===== src/rtl/dbg_pkg.sv =====
// rtl/dbg_pkg.sv - shared codes, register map and FSM encoding for the debug command mailbox
package dbg_pkg;

    localparam logic [7:0] DBG_CMD_READ   = 8'd0;
    localparam logic [7:0] DBG_CMD_WRITE  = 8'd1;
    localparam logic [7:0] DBG_CMD_HALT   = 8'd2;
    localparam logic [7:0] DBG_CMD_RESUME = 8'd3;

    localparam logic [1:0] REG_CTRL = 2'd0;
    localparam logic [1:0] REG_ADDR = 2'd1;
    localparam logic [1:0] REG_CMD  = 2'd2;
    localparam logic [1:0] REG_RSP  = 2'd3;

    localparam int CTRL_CMD_FULL     = 0;
    localparam int CTRL_CMD_EMPTY    = 1;
    localparam int CTRL_RSP_NONEMPTY = 2;
    localparam int CTRL_BUSY         = 3;
    localparam int CTRL_CPU_HALTED   = 4;
    localparam int CTRL_OVERFLOW     = 5;
    localparam int CTRL_TIMEOUT      = 6;
    localparam int CTRL_BAD_TYPE     = 7;

    localparam int RSP_W = 32;
    localparam int CMD_W = 40;

    typedef enum logic [1:0] {
        ST_IDLE  = 2'd0,
        ST_ISSUE = 2'd1,
        ST_WAIT  = 2'd2,
        ST_GAP   = 2'd3
    } dbg_state_e;

    typedef struct packed {
        logic [23:0] addr;
        logic [7:0]  wdata;
        logic [7:0]  ctype;
    } dbg_cmd_t;

endpackage


===== src/rtl/sync_fifo.sv =====
// rtl/sync_fifo.sv - flop-based synchronous FIFO with flush, full/empty and level
module sync_fifo #(
    parameter int WIDTH = 32,
    parameter int DEPTH = 8,
    localparam int AW = $clog2(DEPTH)
) (
    input  logic             clk_i,
    input  logic             rst_i,
    input  logic             flush_i,
    input  logic             push_i,
    input  logic [WIDTH-1:0] wdata_i,
    input  logic             pop_i,
    output logic [WIDTH-1:0] rdata_o,
    output logic             full_o,
    output logic             empty_o,
    output logic [AW:0]      level_o
);

    logic [WIDTH-1:0] mem_q [DEPTH];
    logic [AW-1:0]    wr_ptr_q, rd_ptr_q;
    logic [AW:0]      cnt_q;
    logic             do_push, do_pop;

    assign full_o  = (cnt_q == (AW+1)'(DEPTH));
    assign empty_o = (cnt_q == '0);
    assign level_o = cnt_q;
    assign rdata_o = mem_q[rd_ptr_q];

    // A push into a full FIFO is dropped even when a pop frees a slot the same cycle.
    assign do_push = push_i && !full_o;
    assign do_pop  = pop_i && !empty_o;

    always_ff @(posedge clk_i or posedge rst_i) begin
        if (rst_i) begin
            for (int i = 0; i < DEPTH; i++) mem_q[i] <= '0;
            wr_ptr_q <= '0;
            rd_ptr_q <= '0;
            cnt_q    <= '0;
        end else if (flush_i) begin
            wr_ptr_q <= '0;
            rd_ptr_q <= '0;
            cnt_q    <= '0;
        end else begin
            if (do_push) begin
                mem_q[wr_ptr_q] <= wdata_i;
                wr_ptr_q        <= wr_ptr_q + 1'b1;
            end
            if (do_pop) rd_ptr_q <= rd_ptr_q + 1'b1;
            case ({do_push, do_pop})
                2'b10:   cnt_q <= cnt_q + 1'b1;
                2'b01:   cnt_q <= cnt_q - 1'b1;
                default: cnt_q <= cnt_q;
            endcase
        end
    end

endmodule


===== src/rtl/debug_cmd_mailbox.sv =====
// rtl/debug_cmd_mailbox.sv - Avalon-MM command mailbox feeding the debug bridge (DBG_MAILBOX_AUTOINC_EN: ADDR auto-increment)
module debug_cmd_mailbox
    import dbg_pkg::*;
#(
    parameter int CMD_DEPTH   = 8,
    parameter int RSP_DEPTH   = 8,
    parameter int TIMEOUT_CYC = 1024
) (
    input  logic        clk,
    input  logic        rst,
    input  logic [1:0]  avs_address,
    input  logic        avs_write,
    input  logic [31:0] avs_writedata,
    input  logic        avs_read,
    output logic [31:0] avs_readdata,
    output logic        cmd_valid,
    output logic [7:0]  cmd_type,
    output logic [23:0] cmd_addr,
    output logic [7:0]  cmd_wdata,
    input  logic [7:0]  cmd_rdata,
    input  logic        cmd_done,
    input  logic        cpu_halted
);

    localparam int CAW = $clog2(CMD_DEPTH);
    localparam int RAW = $clog2(RSP_DEPTH);
    localparam int TW  = $clog2(TIMEOUT_CYC);

    logic wr_ctrl, wr_addr, wr_cmd, rd_rsp, flush;
    logic cmd_full, cmd_empty, cmd_accept, cmd_pop;
    logic rsp_full, rsp_empty, rsp_push, rsp_pop;
    logic [CAW:0] cmd_level;
    logic [RAW:0] rsp_level;
    dbg_cmd_t cmd_head, cmd_in;
    logic [RSP_W-1:0] rsp_head, rsp_in;
    logic [31:0] ctrl_word;
    logic unused_wdata;

    dbg_state_e  state_q, state_d;
    logic [TW-1:0] tmo_cnt_q, tmo_cnt_d;
    logic [7:0]  cmd_type_q, cmd_type_d;
    logic [23:0] cmd_addr_q, cmd_addr_d;
    logic [7:0]  cmd_wdata_q, cmd_wdata_d;
    logic [23:0] staging_q, staging_d;
    logic        overflow_q, overflow_d;
    logic        timeout_q, timeout_d;
    logic        bad_type_q, bad_type_d;
    logic [31:0] readdata_q, readdata_d;
    logic        bad_set, tmo_set;

    assign wr_ctrl    = avs_write && (avs_address == REG_CTRL);
    assign wr_addr    = avs_write && (avs_address == REG_ADDR);
    assign wr_cmd     = avs_write && (avs_address == REG_CMD);
    assign rd_rsp     = avs_read  && (avs_address == REG_RSP);
    assign flush      = wr_ctrl && avs_writedata[0];
    assign cmd_accept = wr_cmd && !cmd_full;
    assign rsp_pop    = rd_rsp && !rsp_empty;
    assign unused_wdata = ^avs_writedata[31:24];

    assign cmd_in = '{addr: staging_q, wdata: avs_writedata[15:8], ctype: avs_writedata[7:0]};
    assign rsp_in = {cmd_addr_q, cmd_rdata};

    sync_fifo #(.WIDTH(CMD_W), .DEPTH(CMD_DEPTH)) u_cmd_fifo (
        .clk_i   (clk),
        .rst_i   (rst),
        .flush_i (flush),
        .push_i  (cmd_accept),
        .wdata_i (cmd_in),
        .pop_i   (cmd_pop),
        .rdata_o (cmd_head),
        .full_o  (cmd_full),
        .empty_o (cmd_empty),
        .level_o (cmd_level)
    );

    sync_fifo #(.WIDTH(RSP_W), .DEPTH(RSP_DEPTH)) u_rsp_fifo (
        .clk_i   (clk),
        .rst_i   (rst),
        .flush_i (flush),
        .push_i  (rsp_push),
        .wdata_i (rsp_in),
        .pop_i   (rsp_pop),
        .rdata_o (rsp_head),
        .full_o  (rsp_full),
        .empty_o (rsp_empty),
        .level_o (rsp_level)
    );

    always_comb begin
        state_d     = state_q;
        tmo_cnt_d   = tmo_cnt_q;
        cmd_type_d  = cmd_type_q;
        cmd_addr_d  = cmd_addr_q;
        cmd_wdata_d = cmd_wdata_q;
        cmd_pop     = 1'b0;
        rsp_push    = 1'b0;
        bad_set     = 1'b0;
        tmo_set     = 1'b0;
        case (state_q)
            ST_IDLE: begin
                if (!cmd_empty) begin
                    if (cmd_head.ctype > DBG_CMD_RESUME) begin
                        cmd_pop = 1'b1;
                        bad_set = 1'b1;
                    end else if (!(cmd_head.ctype == DBG_CMD_READ && rsp_full)) begin
                        // A read is only taken once its response is guaranteed a slot.
                        cmd_pop     = 1'b1;
                        cmd_type_d  = cmd_head.ctype;
                        cmd_addr_d  = cmd_head.addr;
                        cmd_wdata_d = cmd_head.wdata;
                        state_d     = ST_ISSUE;
                    end
                end
            end
            ST_ISSUE: begin
                tmo_cnt_d = '0;
                state_d   = ST_WAIT;
            end
            ST_WAIT: begin
                if (cmd_done) begin
                    rsp_push = (cmd_type_q == DBG_CMD_READ);
                    state_d  = ST_GAP;
                end else if (tmo_cnt_q == TW'(TIMEOUT_CYC - 1)) begin
                    tmo_set = 1'b1;
                    state_d = ST_GAP;
                end else begin
                    tmo_cnt_d = tmo_cnt_q + 1'b1;
                end
            end
            ST_GAP:  state_d = ST_IDLE;
            default: state_d = ST_IDLE;
        endcase
    end

    always_comb begin
        overflow_d = (overflow_q && !(wr_ctrl && avs_writedata[CTRL_OVERFLOW]))
                     || (wr_cmd && cmd_full);
        timeout_d  = (timeout_q && !(wr_ctrl && avs_writedata[CTRL_TIMEOUT])) || tmo_set;
        bad_type_d = (bad_type_q && !(wr_ctrl && avs_writedata[CTRL_BAD_TYPE])) || bad_set;

        staging_d = staging_q;
        if (wr_addr) begin
            staging_d = avs_writedata[23:0];
        end
`ifdef DBG_MAILBOX_AUTOINC_EN
        else if (cmd_accept && (avs_writedata[7:0] == DBG_CMD_READ ||
                                avs_writedata[7:0] == DBG_CMD_WRITE)) begin
            staging_d = staging_q + 24'd1;
        end
`endif
    end

    always_comb begin
        ctrl_word = '0;
        ctrl_word[CTRL_CMD_FULL]     = cmd_full;
        ctrl_word[CTRL_CMD_EMPTY]    = cmd_empty;
        ctrl_word[CTRL_RSP_NONEMPTY] = !rsp_empty;
        ctrl_word[CTRL_BUSY]         = (state_q != ST_IDLE);
        ctrl_word[CTRL_CPU_HALTED]   = cpu_halted;
        ctrl_word[CTRL_OVERFLOW]     = overflow_q;
        ctrl_word[CTRL_TIMEOUT]      = timeout_q;
        ctrl_word[CTRL_BAD_TYPE]     = bad_type_q;
        ctrl_word[15:8]              = 8'(cmd_level);
        ctrl_word[23:16]             = 8'(rsp_level);

        readdata_d = readdata_q;
        if (avs_read) begin
            case (avs_address)
                REG_CTRL: readdata_d = ctrl_word;
                REG_ADDR: readdata_d = {8'h00, staging_q};
                REG_CMD:  readdata_d = '0;
                REG_RSP:  readdata_d = rsp_empty ? '0 : rsp_head;
                default:  readdata_d = '0;
            endcase
        end
    end

    always_ff @(posedge clk or posedge rst) begin
        if (rst) begin
            state_q     <= ST_IDLE;
            tmo_cnt_q   <= '0;
            cmd_type_q  <= '0;
            cmd_addr_q  <= '0;
            cmd_wdata_q <= '0;
            staging_q   <= '0;
            overflow_q  <= 1'b0;
            timeout_q   <= 1'b0;
            bad_type_q  <= 1'b0;
            readdata_q  <= '0;
        end else begin
            state_q     <= state_d;
            tmo_cnt_q   <= tmo_cnt_d;
            cmd_type_q  <= cmd_type_d;
            cmd_addr_q  <= cmd_addr_d;
            cmd_wdata_q <= cmd_wdata_d;
            staging_q   <= staging_d;
            overflow_q  <= overflow_d;
            timeout_q   <= timeout_d;
            bad_type_q  <= bad_type_d;
            readdata_q  <= readdata_d;
        end
    end

    assign cmd_valid    = (state_q == ST_ISSUE);
    assign cmd_type     = cmd_type_q;
    assign cmd_addr     = cmd_addr_q;
    assign cmd_wdata    = cmd_wdata_q;
    assign avs_readdata = readdata_q;

endmodule


===== config.mk =====
export PLATFORM = asap7
export DESIGN_NAME = debug_cmd_mailbox
export DESIGN_NICKNAME = d
export VERILOG_FILES = /design/src/rtl/dbg_pkg.sv /design/src/rtl/sync_fifo.sv /design/src/rtl/debug_cmd_mailbox.sv
export SDC_FILE = /design/constraint.sdc
export NUM_CORES = 1
export LEC_CHECK = 0
export ABC_AREA = 1
export BUFFER_PORTS_ARGS = -buffer_cell BUFx2_ASAP7_75t_R
export CAP_MARGIN = 40
export CORE_MARGIN = 1
export CORE_UTILIZATION = 25
export CORNER = WC
export CTS_BUF_LIST = BUFx8_ASAP7_75t_R
export DETAILED_ROUTE_END_ITERATION = 8
export MAX_ROUTING_LAYER = M5
export PLACE_DENSITY = 0.4
export SLEW_MARGIN = 40
export SYNTH_ARGS = -nofsm -noshare
export SYNTH_HDL_FRONTEND = slang
export SYNTH_HIERARCHICAL = 1
export SYNTH_MINIMUM_KEEP_SIZE = 0
export SYNTH_SLANG_ARGS = --single-unit

===== constraint.sdc =====
# times in ps, capacitances in fF
create_clock -name clk -period 1590 [get_ports clk]
set_input_delay 79.5 -clock clk [delete_from_list [all_inputs] [get_ports clk]]
set_output_delay 79.5 -clock clk [all_outputs]
set_load 5 [all_outputs]

==> results of run 1 <==
-- cells in the final DEF, fill, tap and decap left out, types with 7 or more instances in the layout --
master / count
DFFASRHQNx1: 707
BUFx2: 207
AO21x2: 36
BUFx3: 36
AND2x2: 94
AOI22x1: 17
AOI21x1: 15
BUFx6f: 46
BUFx12f: 27
AO21x1: 705
INVx2: 28
BUFx8: 130
NAND2x2: 84
OAI21x1: 622
INVx1: 206
INVx4: 8
BUFx4: 9
AND2x4: 8
BUFx16f: 34
NAND2x1: 109
AO221x1: 8
BUFx5: 16
BUFx10: 7
NAND3x1: 327
AO22x1: 8
TIEHIx1: 707
AND3x1: 20
BUFx12: 10
OA21x2: 88
NOR2x1: 200
-- cells in the mapped netlist (all sizes together) --
library cell,count
AND2,102
BUF,370
AO21,741
OA211,5
AOI21,15
XOR2,4
AO221,8
OAI21,622
TIEHI,3
INV,197
OA21,88
DFFASRHQN,707
AOI211,1
AO22,8
AND5,1
OR2,1
AOI221,2
OR4,4
AND4,2
NAND2,193
NOR3,2
AND3,24
OR3,4
NOR2,205
NAND3,328
OAI22,3
AOI22,17
FA,2
-- power by group through the flow --
stage	Combinational, mW	Sequential, mW	Clock, mW
floorplan	0.823	0.771	0
global placement	0.942	0.786	0
detailed placement	0.986	0.788	0
CTS	0.991	0.780	0.387
global route	1.05	0.791	0.404
finish	0.996	0.778	0.380
-- state kept, by name, indices dropped and copies added (netlist names), 3 cells and up --
signal and count:
u_rsp_fifo/wr_ptr_q 3, u_rsp_fifo/mem_q 256, cmd_wdata 8, cmd_addr 24
tmo_cnt_q 10, avs_readdata 32, staging_q 24, u_rsp_fifo/level_o 4
u_cmd_fifo/mem_q 320, u_cmd_fifo/rd_ptr_q 3, u_cmd_fifo/level_o 4, u_rsp_fifo/rd_ptr_q 3
u_cmd_fifo/wr_ptr_q 3, cmd_type 8
-- per-stage QoR --
| stage | worst slack, ps | area, um2 | std cells |
|---|---|---|---|
| 3_5_place_dp | 461 | 619 | 4727 |
| 3_3_place_gp | 448 | 599 | 4634 |
| 6_report | 556 | 659 | 5015 |
| 4_1_cts | 458 | 649 | 4974 |
| 5_1_grt | 526 | 659 | 5015 |
| 2_1_floorplan | 217 | 609 | 4363 |
-- worst max-delay path, delay by kind of cell, from the launching register on --
kind | cells | cell delay [ps]
buffers and inverters | 5 | 310
AO/OA/AOI/OAI | 6 | 202
flip-flops | 1 | 81
AND/OR/NAND/NOR | 6 | 230
adder cells (fa/ha/maj) | 1 | 38
XOR/XNOR | 2 | 102
-- layer usage --
layer / wire [um] / GRT usage / vias to the layer above
M4: 706 / 0.0136 / 230
M5: 316 / 0.0111 / 0
M3: 7980 / 0.158 / 1294
M1: - / - / 13374
M2: 7080 / 0.189 / 23047
M7: 0 / - / -
M6: 0 / - / 0
-- kinds of logic after synthesis --
kind of cell | synth area share
adder cells (fa/ha/maj) | 0.000707
other | 0.000227
buffers and inverters | 0.0829
flip-flops | 0.464
AO/OA/AOI/OAI | 0.268
XOR/XNOR | 0.00111
AND/OR/NAND/NOR | 0.183
-- area by class of cell --
class	count	area share
multi-input cells	2382	0.397
clock inverters	55	0.00447
clock buffers	127	0.0337
well taps	443	0.0196
repair buffers	397	0.0767
flip-flops and latches	707	0.407
tie cells	707	0.0469
inverters	197	0.0145
-- worst min path at each step --
stage,from,end,slack (ps),cells past startpoint
after global routing,avs_writedata[21],staging_q[21]$_DFFE_PP0P_,0.5,4
final,avs_writedata[21],staging_q[21]$_DFFE_PP0P_,20,4
after floorplan,u_rsp_fifo/mem_q[10]$_DFFE_PP0P_,u_rsp_fifo/mem_q[10]$_DFFE_PP0P_,77,1
after CTS,avs_writedata[22],staging_q[22]$_DFFE_PP0P_,0.2,4
after detailed placement,u_rsp_fifo/mem_q[149]$_DFFE_PP0P_,u_rsp_fifo/mem_q[149]$_DFFE_PP0P_,81,1
after global placement,u_rsp_fifo/mem_q[198]$_DFFE_PP0P_,u_rsp_fifo/mem_q[198]$_DFFE_PP0P_,80,1
==> run metrics, run 1 <==
Slew headroom 0.401; hpwl dp approximately 10 mm; max_cap viols 0; Hold Slack around 20 ps; area grow syn2layout 14.0%; # diodes 0; area occupied by multi-input gates 262 um2; clock buffer count from CTS between 90 and 100; fmax ~0.97 GHz; Clock transition at path regs between 20 and 25 ps; CP endpoint u_cmd_fifo/level_o[2]$_DFFE_PP0P_; CTS Buffer Depth 3; Post-CTS Setup Inserts 0; worst endpoint required time 1701 ps; setup violators final 0; Die H 50.1 um; synthesized flop and latch total around 700; CP Class register to register; IO Pins 121; sequential-to-total area share from yosys stat 0.464; RSZ-0062 raised after global routing no; worst hold path type input port to register; Pwr Total ~2.2 mW; TritonCTS clock tree built; combinational power share 0.462; Sink Count 707; first-pass GRT wire length about 23 mm; count of cell types in the netlist 42; Overflow after GRT 0; Switching Fraction 0.394; Reg2Reg Depth 20; pwr dens roughly 3300 mW/mm2; Clock Latency Late Sink approximately 150 ps; Yosys Warn Count 34; Critical Path Max Stage Delay just over 100 ps; gp weighted congestion roughly 0.57; final hold viol count 0; DR iter-0 viols about 710; Worst Setup End Kind register; Mapped Cells about 3700; Final min period between 1000 and 1500 ps; total negative slack 0 ps; mapped cell area about 580 um2; worst-path cell chain BUFx3 > BUFx3 > AO21x1 > AO21x1 > AO21x1 > OAI21x1 > NOR2x1 > AND3x1 > NAND2x2 > BUFx5 > BUFx12f > OR3x1 > BUFx5 > NAND2x1 > OAI21x1 > NOR2x1 > FAx1 > XOR2x2 > XOR2x2 > OAI22x1; die area 0.00251 mm2; Sequential Area roughly 270 um2; Clock power frac 0.176; worst r2r src u_cmd_fifo/rd_ptr_q[0]$_DFFE_PP0P_; initial core utilization 0.252; Worst Setup Start Kind register; final WL around 16 mm; # DRC 0; Pleak approximately 6500 nW; share of cells above drive strength 1 0.197; FF-to-FF setup slack between 500 and 600 ps; worst-path fanout max 36; drt pass-1 iters 4; H-tree depth 3; Avg Cell Area, Syn 0.158 um2; sequential share of power 0.361; Site Rows 177; maximum vdd drop roughly 0.9 mV; largest area contributor in the synthesized netlist DFFASRHQNx1; Buffers on Ports between 100 and 150; Worst path most repeated cell AO21x1; core box area 0.00229 mm2; worst reg2reg endpoint u_cmd_fifo/level_o[2]$_DFFE_PP0P_; post-layout util 0.287; Hold Buf Count CTS 65; Worst-Margin Slew between 150 and 200 ps; CP Launch Point u_cmd_fifo/rd_ptr_q[0]$_DFFE_PP0P_; Slew Viols, Final 0; fraction of the cycle the final worst path needs 0.651; Clock Skew roughly 15 ps; Layout Nets 4540; total track usage 0.0993; CTS resizes 0; NetSw between 800 and 900 uW; arrival time worst endpoint 1145 ps; CP max-delay cell BUFx3; DR vias/cell around 7.6; top post-synthesis cells by area DFFASRHQNx1, OAI21x1, AO21x1; Pint about 1.3 mW; Synth top area share 0.464; clk root buf BUFx8; vias in the first global route between 30000 and 40000; # fillers ~10000; DR vias 37945; Routed WL per cell ~3.2 um; die width about 50 um; Final ANT Viol Nets 0; largest net degree at the start of global routing about 110; status finished, final reports clean
Note: power is estimated with default switching activity, not from simulation.
==> run 2: changes to the inputs <==
clock period = 910 ps   (was 1590 ps; I/O delays follow)
==> run metrics, run 2 (synthesized netlist as in run 1, its figures left out) <==
status finished, final reports clean; clock buffer count from CTS 100; pwr dens about 5700 mW/mm2; CP Class register to register; hold path cells 4; initial core utilization 0.252; fmax between 1 and 1.5 GHz; Worst Setup Start Kind register; max_cap viols 0; Pleak 6470 nW; gp weighted congestion between 0.5 and 0.6; Site Rows around 180; die width about 50 um; largest net degree at the start of global routing 83; final hold viol count 0; share of cells above drive strength 1 0.205; hpwl dp about 11 mm; Final min period between 800 and 900 ps; pre-CTS setup slack 119 ps; Routed WL per cell 3.22 um; Overflow after GRT 0; Worst Setup End Kind register; Layout Nets roughly 4600; Pint roughly 2.3 mW; arrival time worst endpoint 938 ps; Reg2Reg Depth 17; vias in the first global route 33962; IO Pins 121; maximum vdd drop about 2.1 mV; CTS resizes 0; Slew headroom 0.404; Clock power frac 0.172; worst hold path type input port to register; setup violators final 0; sequential share of power 0.361; Clock Latency Late Sink 151 ps; Switching Fraction 0.396; RSZ-0062 raised after global routing no; first-pass GRT wire length about 23 mm; area occupied by multi-input gates 262 um2; Slew Viols, Final 0; TritonCTS clock tree built; drt pass-1 iters 4; Post-CTS Setup Inserts 0; Final ANT Viol Nets 0; area grow syn2layout 14.3%; Largest Register u_cmd_fifo/mem_q; Sink Count roughly 700; Hold Buf Count CTS about 120; Die H 50.1 um; DR vias about 38000; setup ws final 82.6 ps; clk root buf BUFx8; combinational power share 0.467; final WL approximately 16 mm; # DRC 0; # diodes 0; die area 0.00251 mm2; core box area between 0.002 and 0.0025 mm2; DR vias/cell between 7 and 8; Largest register FFs between 300 and 400; H-tree depth 3; # fillers roughly 10000; worst-path fanout max 35; CTS Buffer Depth 3; Clock Skew 15.8 ps; DR iter-0 viols 680; NetSw 1.49 mW; total negative slack 0 ps; worst endpoint required time 1021 ps; Clock transition at path regs about 21 ps; fraction of the cycle the final worst path needs 0.909; Buffers on Ports 112; commonest cells after routing, fill and taps aside DFFASRHQNx1, TIEHIx1, AO21x1; Worst-Margin Slew between 150 and 200 ps; total track usage 0.100; Sequential Area 268 um2
[run 2: changes by cell type in the layout (fill, tap and decap cells not counted), moves of 2 or more]
cell / previous run / this run
BUFx2: 207 / 252
BUFx3: 36 / 53
BUFx6f: 46 / 36
BUFx8: 130 / 122
BUFx5: 16 / 22
BUFx12f: 27 / 22
BUFx4: 9 / 5
BUFx4f: 1 / 5
BUFx12: 10 / 13
INVx6: 2 / 5
BUFx10: 7 / 9
BUFx16f: 34 / 32
[run 2: critical path: stages (launching register included)]
cell         delay [ps]
DFFASRHQNx1         108
BUFx6f               62
BUFx16f              51
AO21x1               40
AO21x1               24
AO21x1               33
OAI21x1              21
NOR2x1               23
AND3x1               71
NAND2x2              23
OR3x1                52
NAND2x1              29
OAI21x1              27
NOR2x1               34
FAx1                 38
XOR2x2               60
XOR2x2               41
OAI22x1              20
[run 2: through the flow]
stage	area (um2)	hold WS [ps]	std cells	utilization	total power, mW
final	661	15.7	5064	0.288	3.76
after global routing	661	1.06	5064	0.288	3.92
after CTS	652	1.10	5024	0.284	3.75
after detailed placement	619	80.4	4729	0.270	3.09
after global placement	600	80.4	4642	0.262	3.02
after floorplan	609	56.1	4363	-	2.78
[run 2: path summary, 6_finish.rpt]
check / start / to / slack (ps)
max: u_cmd_fifo/rd_ptr_q[0]$_DFFE_PP0P_ / u_cmd_fifo/level_o[2]$_DFFE_PP0P_ / 83
min: avs_writedata[6] / timeout_q$_DFF_PP0_ / 16
max reg2reg: u_cmd_fifo/rd_ptr_q[0]$_DFFE_PP0P_ / u_cmd_fifo/level_o[2]$_DFFE_PP0P_ / 83
min reg2reg: u_cmd_fifo/mem_q[74]$_DFFE_PP0P_ / u_cmd_fifo/mem_q[74]$_DFFE_PP0P_ / 80
max in group asynchronous: rst / u_rsp_fifo/mem_q[8]$_DFFE_PP0P_ / 579
min in group asynchronous: rst / u_rsp_fifo/mem_q[23]$_DFFE_PP0P_ / 29
[run 2: power by group through the flow]
stage | logic, mW | clock network (mW) | registers [mW]
finish | 1.76 | 0.648 | 1.36
detailed placement | 1.72 | 0 | 1.37
global placement | 1.65 | 0 | 1.37
CTS | 1.73 | 0.662 | 1.36
global route | 1.86 | 0.691 | 1.38
floorplan | 1.43 | 0 | 1.34
[run 2: area by class of cell]
class,instances,area share
sequential,707,0.406
multi-input combinational,2382,0.396
timing repair buffer,450,0.0802
tie,707,0.0468
clock buffer,121,0.0320
tap,443,0.0196
inverter,197,0.0144
clock inverter,57,0.00490
[run 2: per-layer routing]
layer / part of all wire / routed length (um) / global-route usage / vias to the layer above
M1: - / - / - / 13478
M2: 0.44 / 7220 / 0.193 / 23233
M3: 0.49 / 8040 / 0.157 / 1316
M4: 0.045 / 730 / 0.0135 / 231
M5: 0.021 / 340 / 0.0117 / 0
M6: 0 / 0 / - / 0
M7: 0 / 0 / - / -
==> run 3: changes to the inputs <==
CORE_MARGIN = default   (was 1)
GPL_TIMING_DRIVEN = 0   (was default)
==> run metrics, run 3 (synthesized netlist as in run 1, its figures left out) <==
Pwr Total ~3.8 mW; status finished, final reports clean; Site Rows between 150 and 200; commonest cells after routing, fill and taps aside DFFASRHQNx1, TIEHIx1, AO21x1; Clock Latency Late Sink about 150 ps; Final min period about 870 ps; final WL 18.6 mm; RSZ-0062 raised after global routing no; clock buffer count from CTS 100; Clock Skew between 10 and 15 ps; Die H 50.1 um; setup ws final ~38 ps; Pleak 6740 nW; post-layout util 0.294; Final ANT Viol Nets 0; final hold viol count 0; vias in the first global route ~35000; pre-CTS setup slack -205 ps; drt pass-1 iters 5; Routed WL per cell between 3 and 4 um; fraction of the cycle the final worst path needs 0.958; H-tree depth 3; TritonCTS clock tree built; arrival time worst endpoint between 900 and 1000 ps; share of cells above drive strength 1 0.236; CTS Buffer Depth 3; total negative slack 0 ps; Largest Register u_cmd_fifo/mem_q; Worst Setup Start Kind register; Overflow after GRT 0; die area roughly 0.0025 mm2; DR vias slightly above 40000; Worst Setup End Kind register; Worst-Margin Slew between 150 and 200 ps; DR vias/cell between 7 and 8; Layout Nets approximately 4800; Hold Slack about 22 ps; length of routed wiring on M2 7.86 mm; gp weighted congestion around 0.60; die width about 50 um; M3 WL between 9 and 10 mm; Clock transition at path regs around 23 ps; # DRC 0; setup violators final 0; Buffers on Ports between 100 and 150; Largest register FFs 320; initial core utilization 0.252; Slew headroom 0.423; M4 wire length about 890 um; worst hold path type input port to register; area grow syn2layout 16.6%; core box area ~0.0023 mm2; clk root buf BUFx8; Slew Viols, Final 0; largest net degree at the start of global routing 33; first-pass GRT wire length ~26 mm; worst-path fanout max 10; IO Pins 121; # diodes 0; fmax roughly 1.1 GHz; Sink Count ~700; DR iter-0 viols between 600 and 700; pwr dens roughly 5700 mW/mm2; maximum vdd drop approximately 1.5 mV; total track usage 0.115; worst endpoint required time 1018 ps; CP Class register to register; hpwl dp around 13 mm; max_cap viols 0
run 3: cell types whose count changed in the layout (fill, tap and decap cells not counted), sizes merged:
| cell | before | now |
|---|---|---|
| BUF | 571 | 766 |
| INV | 253 | 254 |
run 3: area by class of cell:
| cell class | instances | area (um2) |
|---|---|---|
| fillers | 10474 | 1620 |
| flip-flops and latches | 707 | 268 |
| multi-input cells | 2382 | 262 |
| plain buffers | 370 | 39.7 |
| tie cells | 707 | 30.9 |
| repair buffers | 271 | 26.1 |
| clock buffers | 125 | 21.9 |
| well taps | 443 | 12.9 |
| inverters | 197 | 9.11 |
| clock inverters | 58 | 3.54 |
run 3: per-stage QoR:
stage,std cells,area [um2]
global route,5260,674
floorplan,4363,609
finish,5260,674
CTS,5252,673
global placement,4910,629
detailed placement,4939,638
run 3: routing by layer:
layer,global-route usage,share of wire
M7,-,0
M6,-,0
M5,0.0122,0.019
M4,0.0144,0.048
M3,0.187,0.51
M2,0.213,0.42
run 3: critical path, cell delays in order, from the launching register on:
cell,delay (ps)
DFFASRHQNx1,91
BUFx4f,48
INVx6,29
BUFx4f,47
AO21x1,32
AO21x1,28
AO21x1,36
OAI21x1,19
NOR2x1,22
AND3x2,63
NAND2x2,19
OR3x2,68
BUFx10,52
NAND2x1,30
OAI21x1,27
NOR2x1,33
FAx1,38
XOR2x2,60
XOR2x2,41
OAI22x1,21
run 3: timing repair:
action                                  in CTS  in global routing
endpoints found under the hold margin      374                  0
pin swaps                                    2                  1
gates resized for setup                     25                 11
hold buffers                               128                  0
endpoints found under the setup margin       7                  3
setup buffers                                2                  8
run 3: worst paths after layout:
check,startpoint,endpoint,slack (ps),depth (start not counted)
setup reg to reg,u_cmd_fifo/rd_ptr_q[1]$_DFFE_PP0P_,u_cmd_fifo/level_o[2]$_DFFE_PP0P_,38,19
hold / removal,avs_writedata[11],staging_q[11]$_DFFE_PP0P_,22,5
setup / recovery,u_cmd_fifo/rd_ptr_q[1]$_DFFE_PP0P_,u_cmd_fifo/level_o[2]$_DFFE_PP0P_,38,19
hold reg to reg,u_cmd_fifo/mem_q[77]$_DFFE_PP0P_,u_cmd_fifo/mem_q[77]$_DFFE_PP0P_,80,1
max in group asynchronous,rst,u_cmd_fifo/mem_q[209]$_DFFE_PP0P_,575,11
min in group asynchronous,rst,cmd_type[5]$_DFFE_PP0P_,24,5
run 3: power by group:
group          switching, mW  total [mW]  internal, mW
clock                  0.296       0.671         0.375
sequential             0.216        1.35          1.14
combinational           1.06        1.82         0.761
